--- config.mk ---
export PLATFORM = asap7
export DESIGN_NAME = mips_multicycle_core_flat
export DESIGN_NICKNAME = d
export VERILOG_FILES = /design/src/rtl/mips_multicycle_core_if.sv /design/src/rtl/mips_multicycle_core.sv /design/src/flat_wrapper.sv
export SDC_FILE = /design/constraint.sdc
export NUM_CORES = 1
export LEC_CHECK = 0
export BUFFER_PORTS_ARGS = -buffer_cell BUFx2_ASAP7_75t_R
export CORE_MARGIN = 3
export CORE_UTILIZATION = 67
export CORNER = BC
export CTS_BUF_LIST = BUFx2_ASAP7_75t_R BUFx4_ASAP7_75t_R BUFx8_ASAP7_75t_R
export DETAILED_ROUTE_END_ITERATION = 6
export GPL_ROUTABILITY_DRIVEN = 0
export GPL_TIMING_DRIVEN = 0
export PLACE_DENSITY = 0.95
export SETUP_SLACK_MARGIN = 20.0
export SLEW_MARGIN = 25
export SYNTH_ARGS = -nofsm -noshare
export SYNTH_HDL_FRONTEND = slang
export SYNTH_SLANG_ARGS = --single-unit
--- constraint.sdc ---
# times in ps, capacitances in fF
create_clock -name clk -period 775 [get_ports clk]
set_clock_uncertainty 10 [all_clocks]
set_input_delay 116.25 -clock clk [delete_from_list [all_inputs] [get_ports clk]]
set_output_delay 116.25 -clock clk [all_outputs]
set_load 2 [all_outputs]
--- src/rtl/mips_multicycle_core_if.sv ---
// Host/debug/status bundle of mips_multicycle_core: program load, start, debug read, run status.
// master = host side (drives load/start/debug select), slave = core side.
interface mips_multicycle_core_if #(
  parameter int DATA_W     = 8,
  parameter int REG_AW     = 1,
  parameter int OFF_W      = 3,
  parameter int IMEM_DEPTH = 32,
  parameter int DMEM_DEPTH = 32
);
  localparam int PC_W    = $clog2(IMEM_DEPTH);
  localparam int DA_W    = $clog2(DMEM_DEPTH);
  localparam int AW      = (PC_W > DA_W) ? PC_W : DA_W;
  localparam int INSTR_W = 3 + 2 * REG_AW + OFF_W;
  localparam int HW      = (INSTR_W > DATA_W) ? INSTR_W : DATA_W;

  logic              start;
  logic              host_we;
  logic              host_sel;
  logic [AW-1:0]     host_addr;
  logic [HW-1:0]     host_wdata;
  logic [REG_AW-1:0] dbg_sel;
  logic [DATA_W-1:0] dbg_data;
  logic [PC_W-1:0]   pc;
  logic [2:0]        state;
  logic              busy;
  logic              halted;
  logic [15:0]       retired;

  modport master (
    output start, host_we, host_sel, host_addr, host_wdata, dbg_sel,
    input  dbg_data, pc, state, busy, halted, retired
  );

  modport slave (
    input  start, host_we, host_sel, host_addr, host_wdata, dbg_sel,
    output dbg_data, pc, state, busy, halted, retired
  );
endinterface

--- src/rtl/mips_multicycle_core.sv ---
// Multicycle load/store/add/sub core, one FSM state per clock (LOAD 5, ADD/SUB/STORE 4, NOP/HALT 2 cycles).
// Host writes and start are ignored while busy; MIPS_CORE_BRANCH_EN turns opcode 101 into BEQ.
module mips_multicycle_core #(
  parameter int DATA_W     = 8,
  parameter int REG_AW     = 1,
  parameter int OFF_W      = 3,
  parameter int IMEM_DEPTH = 32,
  parameter int DMEM_DEPTH = 32
) (
  input  logic                 clk,
  input  logic                 rst,
  mips_multicycle_core_if.slave bus
);
  localparam int PC_W    = $clog2(IMEM_DEPTH);
  localparam int DA_W    = $clog2(DMEM_DEPTH);
  localparam int INSTR_W = 3 + 2 * REG_AW + OFF_W;
  localparam int NREG    = 1 << REG_AW;

  localparam logic [2:0] OP_LOAD  = 3'b001;
  localparam logic [2:0] OP_ADD   = 3'b010;
  localparam logic [2:0] OP_SUB   = 3'b011;
  localparam logic [2:0] OP_STORE = 3'b100;
  localparam logic [2:0] OP_BEQ   = 3'b101;
  localparam logic [2:0] OP_HALT  = 3'b111;

  typedef enum logic [2:0] {
    S_IDLE   = 3'd0,
    S_FETCH  = 3'd1,
    S_DECODE = 3'd2,
    S_EXEC   = 3'd3,
    S_MEM    = 3'd4,
    S_WB     = 3'd5,
    S_HALTED = 3'd6
  } state_t;

  state_t state_q, state_d;

  logic [INSTR_W-1:0] imem [IMEM_DEPTH];
  logic [DATA_W-1:0]  dmem [DMEM_DEPTH];
  logic [DATA_W-1:0]  regs [NREG];

  logic [PC_W-1:0]    pc_q;
  logic [INSTR_W-1:0] ir;
  logic [DATA_W-1:0]  a_q, b_q, alu_q, mdr_q;
  logic [DA_W-1:0]    addr_q;
  logic [15:0]        retired_q;

  logic [2:0]        op;
  logic [REG_AW-1:0] ra, rb;
  logic [OFF_W-1:0]  off;
  logic idle_like, accept, host_wr, exec_op, retire, dmem_we, reg_we;

  assign op  = ir[INSTR_W-1 -: 3];
  assign ra  = ir[OFF_W+REG_AW +: REG_AW];
  assign rb  = ir[OFF_W +: REG_AW];
  assign off = ir[OFF_W-1:0];

  assign idle_like = (state_q == S_IDLE) || (state_q == S_HALTED);
  assign accept    = idle_like && bus.start;
  assign host_wr   = idle_like && bus.host_we;

`ifdef MIPS_CORE_BRANCH_EN
  logic take_branch;
  assign exec_op = (op == OP_LOAD) || (op == OP_STORE) || (op == OP_ADD) ||
                   (op == OP_SUB) || (op == OP_BEQ);
  assign take_branch = (state_q == S_EXEC) && (op == OP_BEQ) && (a_q == b_q);
`else
  assign exec_op = (op == OP_LOAD) || (op == OP_STORE) || (op == OP_ADD) || (op == OP_SUB);
`endif

  always_ff @(posedge clk or negedge rst) begin
    if (!rst) state_q <= S_IDLE;
    else      state_q <= state_d;
  end

  always_comb begin
    state_d = state_q;
    retire  = 1'b0;
    dmem_we = 1'b0;
    reg_we  = 1'b0;
    case (state_q)
      S_IDLE, S_HALTED: if (bus.start) state_d = S_FETCH;
      S_FETCH: state_d = S_DECODE;
      S_DECODE: begin
        if (op == OP_HALT) state_d = S_HALTED;
        else if (exec_op)  state_d = S_EXEC;
        else begin
          state_d = S_FETCH;
          retire  = 1'b1;
        end
      end
      S_EXEC: begin
        if ((op == OP_LOAD) || (op == OP_STORE))   state_d = S_MEM;
        else if ((op == OP_ADD) || (op == OP_SUB)) state_d = S_WB;
        else begin
          state_d = S_FETCH;
          retire  = 1'b1;
        end
      end
      S_MEM: begin
        if (op == OP_STORE) begin
          dmem_we = 1'b1;
          retire  = 1'b1;
          state_d = S_FETCH;
        end else begin
          state_d = S_WB;
        end
      end
      S_WB: begin
        reg_we  = 1'b1;
        retire  = 1'b1;
        state_d = S_FETCH;
      end
      default: state_d = S_IDLE;
    endcase
  end

  always_ff @(posedge clk or negedge rst) begin
    if (!rst) begin
      pc_q      <= '0;
      ir        <= '0;
      a_q       <= '0;
      b_q       <= '0;
      alu_q     <= '0;
      mdr_q     <= '0;
      addr_q    <= '0;
      retired_q <= '0;
      for (int i = 0; i < NREG; i++) regs[i] <= '0;
    end else begin
      if (accept) pc_q <= '0;
      if (state_q == S_FETCH) begin
        ir   <= imem[pc_q];
        pc_q <= pc_q + PC_W'(1);
      end
      if (state_q == S_DECODE) begin
        a_q <= regs[ra];
        b_q <= regs[rb];
      end
      if (state_q == S_EXEC) begin
        alu_q  <= (op == OP_SUB) ? (a_q - b_q) : (a_q + b_q);
        // Address arithmetic wraps at DMEM_DEPTH regardless of DATA_W.
        addr_q <= DA_W'(b_q) + DA_W'($signed(off));
      end
`ifdef MIPS_CORE_BRANCH_EN
      if (take_branch) pc_q <= pc_q + PC_W'($signed(off));
`endif
      if ((state_q == S_MEM) && (op == OP_LOAD)) mdr_q <= dmem[addr_q];
      if (reg_we) regs[ra] <= (op == OP_LOAD) ? mdr_q : alu_q;
      if (retire && (retired_q != 16'hFFFF)) retired_q <= retired_q + 16'd1;
    end
  end

  // Memory contents survive reset, so these arrays sit outside the reset domain.
  always_ff @(posedge clk) begin
    if (host_wr && !bus.host_sel)
      imem[bus.host_addr[PC_W-1:0]] <= bus.host_wdata[INSTR_W-1:0];
    if (dmem_we)
      dmem[addr_q] <= a_q;
    else if (host_wr && bus.host_sel)
      dmem[bus.host_addr[DA_W-1:0]] <= bus.host_wdata[DATA_W-1:0];
  end

  assign bus.dbg_data = regs[bus.dbg_sel];
  assign bus.pc       = pc_q;
  assign bus.state    = state_q;
  assign bus.busy     = !idle_like;
  assign bus.halted   = (state_q == S_HALTED);
  assign bus.retired  = retired_q;
endmodule
--- src/flat_wrapper.sv ---
// flat-port wrapper written by rule: the top's interface ports become plain ports
module mips_multicycle_core_flat 
#(
  parameter int DATA_W     = 8,
  parameter int REG_AW     = 1,
  parameter int OFF_W      = 3,
  parameter int IMEM_DEPTH = 32,
  parameter int DMEM_DEPTH = 32
)
  (clk, rst, bus_start, bus_host_we, bus_host_sel, bus_host_addr, bus_host_wdata, bus_dbg_sel, bus_dbg_data, bus_pc, bus_state, bus_busy, bus_halted, bus_retired);
  mips_multicycle_core_if #(.DATA_W(DATA_W), .REG_AW(REG_AW), .OFF_W(OFF_W), .IMEM_DEPTH(IMEM_DEPTH), .DMEM_DEPTH(DMEM_DEPTH)) bus_i ();
  input  logic clk;
  input  logic rst;
  input wire logic [$bits(bus_i.start)-1:0] bus_start;
  input wire logic [$bits(bus_i.host_we)-1:0] bus_host_we;
  input wire logic [$bits(bus_i.host_sel)-1:0] bus_host_sel;
  input wire logic [$bits(bus_i.host_addr)-1:0] bus_host_addr;
  input wire logic [$bits(bus_i.host_wdata)-1:0] bus_host_wdata;
  input wire logic [$bits(bus_i.dbg_sel)-1:0] bus_dbg_sel;
  output wire logic [$bits(bus_i.dbg_data)-1:0] bus_dbg_data;
  output wire logic [$bits(bus_i.pc)-1:0] bus_pc;
  output wire logic [$bits(bus_i.state)-1:0] bus_state;
  output wire logic [$bits(bus_i.busy)-1:0] bus_busy;
  output wire logic [$bits(bus_i.halted)-1:0] bus_halted;
  output wire logic [$bits(bus_i.retired)-1:0] bus_retired;
  assign bus_i.start = bus_start;
  assign bus_i.host_we = bus_host_we;
  assign bus_i.host_sel = bus_host_sel;
  assign bus_i.host_addr = bus_host_addr;
  assign bus_i.host_wdata = bus_host_wdata;
  assign bus_i.dbg_sel = bus_dbg_sel;
  assign bus_dbg_data = bus_i.dbg_data;
  assign bus_pc = bus_i.pc;
  assign bus_state = bus_i.state;
  assign bus_busy = bus_i.busy;
  assign bus_halted = bus_i.halted;
  assign bus_retired = bus_i.retired;
  mips_multicycle_core #(.DATA_W(DATA_W), .REG_AW(REG_AW), .OFF_W(OFF_W), .IMEM_DEPTH(IMEM_DEPTH), .DMEM_DEPTH(DMEM_DEPTH)) u_core (.clk(clk), .rst(rst), .bus(bus_i));
endmodule
* Word level (Yosys, flattened, before mapping) *
Memory sizes are Yosys's and may differ from the RTL's. A register that Yosys moved wholly into a read port is not among the register bits.
Cells that the tools add are included.
Widths: inputs -> output; s select.

operators by class
  multiplexer cells = 41
  reductions and logical operators = 20
  add/sub/neg operators = 5
  $lt $le $gt $ge = 4
  bitwise operators = 3
  equality and inequality tests = 13

operators by type and width
  operator               count
  $mux 8                 13
  $pmux 3 s6             1
  $add 16x1->16 const B  1
  $bwmux 16              1
  $ne 16x16->1 const B   1
  $eq 3x3->1 const B     5
  $mux 1                 15
  $mux 3                 5
  $mux 5                 3
  $eq 3x2->1 const B     4
  $add 8x8->8            1
  $demux 8 s1            1
  $reduce_or 8->1        1
  $sub 8x8->8            1
  $logic_and 1x1->1      7
  $eq 3x1->1 const B     2
  $ge 2x2->1 const B     3
  $not 1->2              3
  $add 5x1->5 const B    1
  $add 5x5->5            1
  $logic_or 1x1->1       5
  $logic_not 1->1        4
  $pmux 1 s4             1
  $logic_not 3->1        1
  5 further kinds        5

storage, ports and cells
  bits in writable memories = 512
  output and inout port bits = 34
  memories kept = 2
  input port bits = 19
  register bits = 69

memories
  name         words  width  rd ports  clocked after Yosys merged registers in  wr ports  RTL line                    source
  u_core.dmem  32     8      1         1                                        1         mips_multicycle_core.sv:39  logic [DATA_W-1:0] dmem [DMEM_DEPTH];
  u_core.imem  32     8      1         1                                        1         mips_multicycle_core.sv:38  logic [INSTR_W-1:0] imem [IMEM_DEPTH];

* Depth between registers and ports, before layout *
Gate-level depths: netlist of the first run.

  word-level depth = 9
  gate-level depth with buffers = 11
  gate-level depth less buffers = 10

* Least setup slack after synthesis of the first run *
OpenSTA, ideal clock, no wires.

  path type = in2reg
  from = input port bus_host_addr[0]
  to = memory u_core.dmem[25][7]
  setup slack = 451.9 ps
  arrival time = 298.1 ps
  setup time = 15.1 ps
  cell stages on the path = 11
  path through = BUFx2 -> INVx1 -> NOR2x1 -> AO32x1 -> BUFx3 -> INVx3 -> OR2x2 -> BUFx3 -> BUFx3 -> NAND2x1 -> OA21x2

between the ends
  word-level cells in the longest chain between the ends = 1

RTL lines
  item                     RTL line                    source
  start: declaration       flat_wrapper.sv:17          input wire logic [$bits(bus_i.host_addr)-1:0] bus_host_addr;
  $mux 5 (no source line)  --
  end: declaration         mips_multicycle_core.sv:39

No other way between the ends.

* Worst setup path in the final report of the first run *
  from = register u_core.pc_q[2] (netlist: u_core.bus.pc[2])
  to = output port bus_pc[2]

RTL lines
  item                      RTL line                     source
  start: declaration        mips_multicycle_core.sv:42   logic [PC_W-1:0] pc_q;
  start signal: assignment  mips_multicycle_core.sv:133  pc_q <= pc_q + PC_W'(1);
  end: declaration          flat_wrapper.sv:21           output wire logic [$bits(bus_i.pc)-1:0] bus_pc;

No word-level cell between the ends.

==> impl_metrics.env, run 1 <==
export IMPL_io_pins=53
export IMPL_start_util_pct=68.5
export IMPL_total_power_mw=5.72
export IMPL_p_leak_nw=287
export IMPL_drt_iter0_drc=1011
export IMPL_hold_violations=0
export IMPL_worst_pin_slew_ps=207
export IMPL_cts_tree="built"
export IMPL_setup_viol=0
export IMPL_core_area_um2=614
export IMPL_criticalPathCategory="flop to output port"
export IMPL_wl_per_cell_um=2.85
export IMPL_fp_row_count=91
export IMPL_relSlewSlack_pct=35.2
export IMPL_insertion_delay_ps=70
export IMPL_m2_length_um=3190
export IMPL_hpwl_um=7600
export IMPL_drv_slew=0
export IMPL_via_count=32000
export IMPL_die_h_um=31.1
export IMPL_routed_via_density=8.74
export IMPL_wl_m3_um=4920
export IMPL_fin_area_um2=450
export IMPL_fin_setup_tns_ps=0
export IMPL_drc=0
export IMPL_grt_pass1_vias=27500
export IMPL_post_route_cells_drive_above_1_share_pct=31.8
export IMPL_grt_max_degree=86
export IMPL_ir_worst_vdd_mv=3.80
export IMPL_n_fill_cell=2585
export IMPL_cts_repair_resized=0
export IMPL_fin_cells=3666
export IMPL_hold_path_class="flop to flop"
export IMPL_ys_warn_count=1
export IMPL_syn_to_final_growth_pct=6.91
export IMPL_required_ps=649
export IMPL_rsz0062_at_grt="false"
export IMPL_io_buffers=48
export IMPL_cts_root_buf="BUFx8"
export IMPL_dr_pass1_iters=7
export IMPL_finalNetCount=3461
export IMPL_status="completed"
export IMPL_clock_path_buffers=3
export IMPL_synth_seq_area_share_pct=43.2
export IMPL_placedCellCount=3550
export IMPL_end_kind="output port"
export IMPL_power_density_nw_per_um2=12700
export IMPL_place_area_um2=433
export IMPL_synth_distinct_cells=46
export IMPL_clk_pin_slew_ps=13
export IMPL_start_kind="flop"
export IMPL_top_layer_used="M6"
export IMPL_cts_buffers=68
export IMPL_max_freq_mhz=2900
export IMPL_crit_fanout=10
export IMPL_postSynthAreaPerCell_um2=0.130
export IMPL_ys_ff_latch=597
export IMPL_cts_sinks=597
export IMPL_die_w_um=31.1
export IMPL_async_flop_share_pct=14.2
export IMPL_drt_total_wl_um=10500
export IMPL_ant_nets=0
export IMPL_htree_levels=3
export IMPL_postCtsSetupRepairBufs=0
export IMPL_grt_total_usage_pct=12.5
export IMPL_num_antenna_cells=0
export IMPL_hold_buffers=0
export IMPL_worstPathArrival_ps=219
export IMPL_min_period_over_period_pct=44.6
export IMPL_die_area_um2=965
export IMPL_synth_area_um2=421
export IMPL_fin_crit_ps=345
export IMPL_overflow=0
export IMPL_ys_flop_type="DFFHQNx1"
export IMPL_cap_viol_max_count=0
export IMPL_grt_pass1_wl_um=15500
export IMPL_syn_instance_count=3236
export IMPL_wl_m4_um=2030
-- kinds of logic (layout without fill, tap and decap cells) --
logic type | after synthesis | after routing | share of synthesized area, %
compound gates | 1142 | 1142 | 27.4
xor+xnor | 28 | 28 | 1.07
fa+ha+maj | 8 | 8 | 0.319
buf+inv | 463 | 627 | 6.98
flops | 597 | 597 | 43.2
other cells | 1 | 85 | 0.0104
simple gates | 997 | 997 | 21.1
-- cells in the final DEF, fill, tap and decap left out, drive strengths merged, types with 13 or more instances in the layout --
master,synthesis,routed
TIEHI,1,85
AND3,37,37
OR3,158,158
NAND2,328,328
XNOR2,19,19
BUF,260,409
AO221,35,35
DFFHQN,512,512
NOR2,312,312
INV,203,218
DFFASRHQN,85,85
AO22,33,33
OA211,173,173
OA21,316,316
AND2,127,127
AOI21,24,24
AO21,533,533
OR2,13,13
-- critical path: stages, from the launching register on --
cell         delay [ps]
DFFASRHQNx1          39
BUFx2                23
INVx1                29
BUFx2                34
BUFx2                22
-- report_power, final --
part	internal, mW	switching [mW]
clock network	0.510	0.421
registers	1.88	0.294
logic	1.31	1.30
-- synthesized netlist by cell type, types with 2 or more instances --
| master | number | area share (%) |
|---|---|---|
| AND2x2 | 124 | 2.6 |
| AND2x4 | 3 | 0.10 |
| AND3x1 | 37 | 0.77 |
| AND4x1 | 8 | 0.19 |
| AND5x1 | 5 | 0.14 |
| AO21x1 | 532 | 11 |
| AO221x1 | 35 | 1.2 |
| AO22x1 | 33 | 1.0 |
| AO32x1 | 6 | 0.17 |
| AOI211x1 | 3 | 0.12 |
| AOI21x1 | 24 | 0.67 |
| BUFx2 | 210 | 3.6 |
| BUFx3 | 37 | 0.77 |
| BUFx4f | 6 | 0.17 |
| BUFx6f | 6 | 0.21 |
| DFFASRHQNx1 | 85 | 7.7 |
| DFFHQNx1 | 512 | 35 |
| FAx1 | 4 | 0.19 |
| INVx1 | 198 | 2.1 |
| INVx2 | 4 | 0.055 |
| MAJx2 | 4 | 0.12 |
| NAND2x1 | 320 | 6.7 |
| NAND2x2 | 8 | 0.28 |
| NOR2x1 | 308 | 6.4 |
| NOR2x2 | 4 | 0.14 |
| OA211x2 | 173 | 4.8 |
| OA21x2 | 316 | 7.7 |
| OA221x2 | 3 | 0.17 |
| OA22x2 | 3 | 0.10 |
| OAI21x1 | 9 | 0.25 |
| OAI22x1 | 2 | 0.069 |
| OR2x2 | 13 | 0.27 |
| OR3x1 | 157 | 3.3 |
| OR4x1 | 6 | 0.15 |
| OR5x1 | 2 | 0.055 |
| XNOR2x2 | 18 | 0.69 |
| XOR2x2 | 9 | 0.34 |
-- through the flow --
step	hold WS [ps]	util (%)	worst slack [ps]
floorplan	28.1	-	452
global placement	29.9	70.5	407
detailed placement	30.5	70.5	407
CTS	31.3	73.2	432
global route	32.9	73.2	425
finish	31.8	73.2	430
-- sequential cells by signal (all words and copies together) (netlist names) --
signal	cells
u_core.ir	8
u_core.dmem	256
u_core.regs	16
u_core.imem	256
u_core.alu_q	8
u_core.addr_q	5
u_core.bus.state	3
u_core.a_q	8
u_core.mdr_q	8
u_core.b_q	8
u_core.bus.pc	5
u_core.bus.retired	16
-- area by class of cell --
type	instances	area, um2	share of cell area, %
multi-input cells	2175	210	46.6
clock inverters	15	0.948	0.211
plain buffers	260	20.4	4.53
flip-flops and latches	597	182	40.4
well taps	182	5.31	1.18
tie cells	85	3.72	0.827
repair buffers	48	3.51	0.781
inverters	203	8.97	1.99
clock buffers	101	15.6	3.48
-- metal layers --
metal	vias to the layer above	GRT usage, %
M1	11300	-
M2	16900	28.7
M3	3436	24.7
M4	349	4.73
M5	34	2.47
M6	0	0.0882
M7	-	0
-- worst paths after layout --
path,slack (ps),from,cells after the start,end
min in group asynchronous,71,rst,1,u_core.bus.retired[0]$_DFFE_PN0P_
worst min-delay path,32,u_core.bus.retired[15]$_DFFE_PN0P_,1,u_core.bus.retired[15]$_DFFE_PN0P_
worst max-delay path,430,u_core.bus.pc[2]$_DFFE_PN0P_,4,bus_pc[2]
max in group asynchronous,636,rst,1,u_core.ir[6]$_DFFE_PN0P_
worst max register to register,460,u_core.bus.state[1]$_DFFE_PN0P_,9,u_core.dmem[1][4]$_DFFE_PP_
worst min register to register,32,u_core.bus.retired[15]$_DFFE_PN0P_,1,u_core.bus.retired[15]$_DFFE_PN0P_
(Power assumes the default switching activity.)
==> run 2, diff against run 1 <==
--- a/config.mk
+++ b/config.mk
@@ -5,15 +5,16 @@
 export SDC_FILE = /design/constraint.sdc
 export NUM_CORES = 1
 export LEC_CHECK = 0
+export ABC_AREA = 1
 export BUFFER_PORTS_ARGS = -buffer_cell BUFx2_ASAP7_75t_R
 export CORE_MARGIN = 3
-export CORE_UTILIZATION = 67
+export CORE_UTILIZATION = 65
 export CORNER = BC
 export CTS_BUF_LIST = BUFx2_ASAP7_75t_R BUFx4_ASAP7_75t_R BUFx8_ASAP7_75t_R
 export DETAILED_ROUTE_END_ITERATION = 6
 export GPL_ROUTABILITY_DRIVEN = 0
 export GPL_TIMING_DRIVEN = 0
-export PLACE_DENSITY = 0.95
+export PLACE_DENSITY = 0.94
 export SETUP_SLACK_MARGIN = 20.0
 export SLEW_MARGIN = 25
 export SYNTH_ARGS = -nofsm -noshare
==> constraint.sdc (replaced) <==
# times in ps, capacitances in fF
create_clock -name clk -period 330 [get_ports clk]
set_clock_uncertainty 10 [all_clocks]
set_input_delay 49.5 -clock clk [delete_from_list [all_inputs] [get_ports clk]]
set_output_delay 49.5 -clock clk [all_outputs]
set_load 2 [all_outputs]
==> run 2 against run 1 <==
Synthesized cell count rose by 3.1%. Wire length rose by 15%. Core utilization is 0.59 points higher. Largest cell class unchanged. Final area grew 7.1%. Area after synthesis is 2.6% higher. Largest power group unchanged. Cell count rose by 8.0%. Clock power rose to 2.5 times the previous value. First-iteration DRC count increased by 1.6%. The run now ends with negative hold slack unresolved. Sequential share of layout area shrank 2.7 points. Critical path depth rose by 11. Combinational power increased to 2.6 times the previous value. Global-route usage grew 0.41 points.
==> impl_metrics.env, run 2 <==
export IMPL_num_antenna_cells=0
export IMPL_ys_ff_latch=597
export IMPL_worstPathArrival_ps=362
export IMPL_ys_top_cells_by_area="DFFHQNx1 35%, AO21x1 16%, OAI21x1 8.3%, DFFASRHQNx1 7.5%, NAND2x1 7.4%"
export IMPL_core_area_um2=652
export IMPL_required_ps=376
export IMPL_switching_share_pct=40.1
export IMPL_yosys_top_cells_count="804 x AO21x1, 512 x DFFHQNx1, 367 x NAND2x1, 309 x OAI21x1, 249 x OA21x2"
export IMPL_r2r_end="u_core.dmem[21][7]$_DFFE_PP_"
export IMPL_wl_m4_um=2480
export IMPL_post_synth_top_area_cell="DFFHQNx1"
export IMPL_clk_pin_slew_ps=13
export IMPL_die_h_um=31.8
export IMPL_routed_via_density=8.71
export IMPL_fp_row_count=94
export IMPL_grt_pass1_vias=28800
export IMPL_io_buffers=49
export IMPL_p_leak_nw=310
export IMPL_drc=0
export IMPL_wl_per_cell_um=3.05
export IMPL_cts_root_buf="BUFx8"
export IMPL_r2r_slack_ps=14
export IMPL_seq_area_um2=182
export IMPL_power_density_nw_per_um2=28800
export IMPL_synth_seq_area_share_pct=42.0
export IMPL_ys_flop_type="DFFHQNx1"
export IMPL_cap_viol_max_count=0
export IMPL_layout_commonest_cell="AO21x1"
export IMPL_p_clk_share_pct=16.9
export IMPL_clock_path_buffers=3
export IMPL_violations="negative hold slack"
export IMPL_multiInputGateArea_um2=222
export IMPL_drt_total_wl_um=12100
export IMPL_wl_m3_um=5680
export IMPL_finalNetCount=3694
export IMPL_ant_nets=0
export IMPL_ir_worst_vdd_mv=11.0
export IMPL_cp_startpoint="u_core.bus.state[1]$_DFFE_PN0P_"
export IMPL_hold_violations=8
export IMPL_max_freq_mhz=3160
export IMPL_io_pins=53
export IMPL_hold_slack_ps=-23.2
export IMPL_syn_instance_count=3335
export IMPL_cp_endpoint="u_core.dmem[21][7]$_DFFE_PP_"
export IMPL_power_switching_mw=5.57
export IMPL_place_area_um2=446
export IMPL_rsz0062_at_grt="true"
export IMPL_ys_warn_count=1
export IMPL_die_area_um2=1010
export IMPL_start_util_pct=66.2
export IMPL_criticalPathCategory="flop to flop"
export IMPL_fin_area_um2=481
export IMPL_die_w_um=31.8
export IMPL_synth_most_common_cell="AO21x1"
export IMPL_htree_levels=3
export IMPL_status="finished with violations"
export IMPL_grt_pass1_wl_um=16500
export IMPL_synth_area_um2=432
export IMPL_p_int_mw=8.31
export IMPL_cts_sinks=597
export IMPL_drv_slew=0
export IMPL_worst_pin_slew_ps=316
export IMPL_via_count=34500
export IMPL_rr_startpoint="u_core.bus.state[1]$_DFFE_PN0P_"
export IMPL_min_period_over_period_pct=95.8
export IMPL_pwr_share_seq_pct=33.5
export IMPL_grt_total_usage_pct=12.9
export IMPL_hold_path_class="primary input to async pin"
export IMPL_m2_length_um=3350
export IMPL_hpwl_um=7930
export IMPL_end_kind="flop"
export IMPL_fin_crit_ps=316
export IMPL_postSynthAreaPerCell_um2=0.129
export IMPL_pwr_share_comb_pct=49.6
export IMPL_drt_iter0_drc=1027
export IMPL_crit_fanout=6
export IMPL_cts_tree="built"
export IMPL_n_fill_cell=2665
export IMPL_mostFrequentLayoutCells="804 x AO21x1, 512 x DFFHQNx1, 351 x NAND2x1, 309 x OAI21x1, 308 x BUFx2"
export IMPL_dr_pass1_iters=4
export IMPL_overflow=0
export IMPL_grt_max_degree=86
export IMPL_start_kind="flop"
export IMPL_synth_top_cell_area_share_pct=34.6
export IMPL_syn_to_final_growth_pct=11.5
export IMPL_async_flop_share_pct=14.2
export IMPL_synth_distinct_cells=38
export IMPL_relSlewSlack_pct=1.40
export IMPL_reg2reg_depth=15
export IMPL_top_layer_used="M7"
export IMPL_cts_buffers=69
export IMPL_total_power_mw=13.9
export IMPL_final_util_pct=73.8
export IMPL_insertion_delay_ps=73
export IMPL_post_route_cells_drive_above_1_share_pct=26.9
export IMPL_setup_viol=0
[run 2: worst min path at each step]
stage                     slack, ps                           endpoint
after CTS                       0.5  u_core.bus.retired[7]$_DFFE_PN0P_
after floorplan                  23          u_core.a_q[0]$_DFFE_PN0P_
final                           -23  u_core.bus.retired[7]$_DFFE_PN0P_
after detailed placement         30        u_core.alu_q[1]$_DFFE_PN0P_
after global routing              7    u_core.bus.state[0]$_DFFE_PN0P_
after global placement           29        u_core.alu_q[1]$_DFFE_PN0P_
[run 2: metrics by stage]
step | TNS [ps] | std cells | setup WS, ps | hold WS (ps)
3_3_place_gp | -76.0 | 3704 | -4.65 | 29.3
2_1_floorplan | 0 | 3419 | 21.8 | 22.6
4_1_cts | 0 | 3851 | 13.9 | 0.511
5_1_grt | 0 | 3961 | 9.25 | 6.88
6_report | 0 | 3961 | 13.8 | -23.2
3_5_place_dp | -315 | 3704 | -7.97 | 29.6
[run 2: kinds of logic after synthesis]
| group | count (synthesis) | share of synthesized area, % |
|---|---|---|
| and+or+nand+nor | 772 | 16.3 |
| DFF | 597 | 42.0 |
| xor gates and xnor gates | 15 | 0.557 |
| buffers and inverters | 466 | 6.91 |
| AOI/OAI and AO/OA | 1480 | 34.0 |
| other | 1 | 0.0101 |
| adders and majority gates | 4 | 0.189 |
[run 2: repair_timing]
action,in CTS,in global routing
setup buffers,16,95
hold endpoints to repair,7,2
endpoints found under the setup margin,346,318
hold buffers,5,1
pin swaps,10,51
gates resized for setup,33,90
gates cloned,1,14
[run 2: worst max-delay path, stage by stage, from the launching register on]
cell and delay [ps]:
DFFASRHQNx1 47, BUFx3 20, NAND2x2 9, AND3x4 24
NAND2x2 10, NOR2x2 14, BUFx3 18, NOR2x1 9
AOI21x1 19, INVx2 9, NAND2x2 15, NOR2x2 18
BUFx12f 18, BUFx4f 20, AO21x1 20, OAI21x1 7
[run 2: metal layers]
| layer | track usage [%] | vias up |
|---|---|---|
| M2 | 28.3 | 18100 |
| M3 | 25.4 | 3885 |
| M5 | 3.08 | 55 |
| M4 | 6.12 | 577 |
| M1 | - | 11900 |
| M6 | 0.0422 | 13 |
| M7 | 0.0332 | - |
[run 2: layout make-up]
type                       count  share of cell area, %
buffer                       279                   5.03
clock buffer                 106                   3.41
clock inverter                19                  0.466
inverter                     187                   1.73
multi-input combinational   2275                   46.1
sequential                   597                   37.7
tap                          236                   1.43
tie                           85                  0.772
timing repair buffer         177                   3.35
[run 2: power groups by stage]
stage | Clock, mW | Sequential [mW] | Combinational [mW]
after floorplan | 0 | 4.64 | 5.46
after detailed placement | 0 | 4.72 | 6.38
final | 2.34 | 4.66 | 6.88
after CTS | 2.30 | 4.63 | 6.47
after global placement | 0 | 4.71 | 6.31
after global routing | 2.39 | 4.68 | 6.99
==> run 3, diff against run 2 <==
--- a/config.mk
+++ b/config.mk
@@ -8,13 +8,13 @@
 export ABC_AREA = 1
 export BUFFER_PORTS_ARGS = -buffer_cell BUFx2_ASAP7_75t_R
 export CORE_MARGIN = 3
-export CORE_UTILIZATION = 65
+export CORE_UTILIZATION = 63
 export CORNER = BC
-export CTS_BUF_LIST = BUFx2_ASAP7_75t_R BUFx4_ASAP7_75t_R BUFx8_ASAP7_75t_R
+export CTS_BUF_LIST = BUFx16f_ASAP7_75t_R
 export DETAILED_ROUTE_END_ITERATION = 6
 export GPL_ROUTABILITY_DRIVEN = 0
 export GPL_TIMING_DRIVEN = 0
-export PLACE_DENSITY = 0.94
+export PLACE_DENSITY = 0.92
 export SETUP_SLACK_MARGIN = 20.0
 export SLEW_MARGIN = 25
 export SYNTH_ARGS = -nofsm -noshare
==> run 3 against run 2 <==
The run now ends clean. Total power decreased by 3.9%. Final area is 2.3% lower. Sequential share of layout area is 0.90 points higher. Highest routed layer unchanged. Core utilization is 4.4 points lower. Critical path depth unchanged. Non-clock buffer count decreased by 54. Fmax increased by 1.8%. Via count decreased by 5.4%.
==> impl_metrics.env, run 3 (synthesis gave the netlist of run 2 again) <==
export IMPL_die_h_um=32.2
export IMPL_max_freq_mhz=3220
export IMPL_cts_sinks=597
export IMPL_ant_nets=0
export IMPL_finalNetCount=3599
export IMPL_r2r_slack_ps=19
export IMPL_num_antenna_cells=0
export IMPL_ir_worst_vdd_mv=10.6
export IMPL_overflow=0
export IMPL_io_pins=53
export IMPL_min_period_over_period_pct=94.1
export IMPL_io_buffers=49
export IMPL_power_switching_mw=5.38
export IMPL_start_util_pct=63.7
export IMPL_mostFrequentLayoutCells="804 x AO21x1, 512 x DFFHQNx1, 355 x NAND2x1, 309 x OAI21x1, 284 x BUFx2"
export IMPL_p_leak_nw=298
export IMPL_top_usage_layer="M2"
export IMPL_setup_viol=0
export IMPL_hold_path_class="primary input to async pin"
export IMPL_cts_root_buf="BUFx16f"
export IMPL_htree_levels=1
export IMPL_r2r_end="u_core.dmem[1][4]$_DFFE_PP_"
export IMPL_clk_pin_slew_ps=19
export IMPL_fp_row_count=96
export IMPL_m4_usage_pct=4.72
export IMPL_grt_max_degree=86
export IMPL_reg2reg_depth=15
export IMPL_hpwl_um=7910
export IMPL_insertion_delay_ps=70
export IMPL_final_util_pct=69.4
export IMPL_start_kind="flop"
export IMPL_die_area_um2=1040
export IMPL_via_count=32700
export IMPL_post_route_cells_drive_above_1_share_pct=24.2
export IMPL_pwr_share_seq_pct=34.7
export IMPL_status="completed"
export IMPL_hold_violations=0
export IMPL_cap_viol_max_count=0
export IMPL_wl_per_cell_um=2.91
export IMPL_worstPathArrival_ps=363
export IMPL_grt_total_usage_pct=12.2
export IMPL_required_ps=382
export IMPL_drt_iter0_drc=958
export IMPL_drt_total_wl_um=11200
export IMPL_grt_util_m2_pct=27.9
export IMPL_worst_pin_slew_ps=228
export IMPL_layout_commonest_cell="AO21x1"
export IMPL_switching_share_pct=40.4
export IMPL_cts_tree="built"
export IMPL_die_w_um=32.2
export IMPL_cts_buffers=30
export IMPL_grt_pass1_wl_um=16200
export IMPL_drv_slew=0
export IMPL_pwr_share_comb_pct=50.2
export IMPL_dr_pass1_iters=5
export IMPL_clock_path_buffers=3
export IMPL_total_power_mw=13.3
export IMPL_criticalPathCategory="flop to flop"
export IMPL_rr_startpoint="u_core.bus.state[1]$_DFFE_PN0P_"
export IMPL_drc=0
export IMPL_p_clk_share_pct=15.1
export IMPL_core_area_um2=677
export IMPL_routed_via_density=8.50
export IMPL_p_int_mw=7.95
export IMPL_fin_crit_ps=311
export IMPL_crit_fanout=9
export IMPL_end_kind="flop"
export IMPL_grt_pass1_vias=28300
export IMPL_gr_usage_m3_pct=24.3
export IMPL_rsz0062_at_grt="true"
export IMPL_place_area_um2=446
export IMPL_syn_to_final_growth_pct=8.92
export IMPL_relSlewSlack_pct=28.9
export IMPL_fin_area_um2=470
export IMPL_power_density_nw_per_um2=28300
[run 3: changes by cell type in the layout (fill, tap and decap cells not counted), moves of 4 or more]
cell	before	now
NAND2x2	52	46
BUFx16f	0	34
BUFx8	85	0
INVx3	10	6
BUFx12f	11	6
BUFx2	308	284
BUFx3	107	66
NAND2x1	351	355
[run 3: routing by layer]
metal / wire, um / vias to the layer above
M1: - / 11700
M2: 3310 / 17400
M3: 5270 / 3269
M4: 2180 / 358
M5: 365 / 28
M6: 32 / 2
M7: 6 / -
[run 3: worst max path at each step]
stage,depth (start not counted),start,to
after floorplan,13,u_core.bus.state[1]$_DFFE_PN0P_,u_core.dmem[31][0]$_DFFE_PP_
after global placement,13,u_core.bus.state[1]$_DFFE_PN0P_,u_core.dmem[15][0]$_DFFE_PP_
after detailed placement,13,u_core.bus.state[1]$_DFFE_PN0P_,u_core.dmem[15][0]$_DFFE_PP_
after CTS,14,u_core.bus.state[1]$_DFFE_PN0P_,u_core.dmem[23][6]$_DFFE_PP_
after global routing,16,u_core.bus.state[1]$_DFFE_PN0P_,u_core.dmem[4][4]$_DFFE_PP_
final,15,u_core.bus.state[1]$_DFFE_PN0P_,u_core.dmem[1][4]$_DFFE_PP_
[run 3: timing repair]
action,CTS,global route
hold buffers,4,1
gates resized for setup,65,34
pin swaps,18,24
setup buffers,27,35
hold endpoints to repair,7,2
cloned,0,9
setup endpoints to repair,370,269
[run 3: metrics by stage]
| step | TNS, ps | cells | hold WS, ps | setup WS, ps |
|---|---|---|---|---|
| floorplan | 0 | 3419 | 22.6 | 21.8 |
| global placement | -157 | 3709 | 29.2 | -6.21 |
| detailed placement | -571 | 3709 | 29.5 | -11.9 |
| CTS | 0 | 3796 | 4.71 | 17.5 |
| global route | 0 | 3841 | 6.63 | 16.6 |
| finish | 0 | 3841 | 4.51 | 19.4 |
[run 3: power by group through the flow]
stage                     clock [mW]  sequential, mW  combinational [mW]
final                           2.01            4.63                6.69
after CTS                       1.99            4.62                6.48
after global placement             0            4.71                6.31
after global routing            2.07            4.66                6.85
after detailed placement           0            4.72                6.38
after floorplan                    0            4.64                5.46
[run 3: final cells by class]
class	count	area, um2
multi-input combinational	2273	222
fill	3103	207
sequential	597	182
buffer	279	23.5
timing repair buffer	123	11.1
clock buffer	34	10.9
inverter	187	8.33
tap	241	7.03
tie	85	3.72
clock inverter	22	2.60
[run 3: critical path: stages (launching register included)]
cell	delay (ps)
DFFASRHQNx1	47
BUFx3	19
NAND2x2	7
AND3x4	19
NAND2x2	12
NOR2x2	16
BUFx6f	19
NAND2x1	11
OAI21x1	19
INVx2	14
AND3x1	22
BUFx6f	17
NAND2x2	15
BUFx3	21
NAND2x1	11
OAI21x1	9
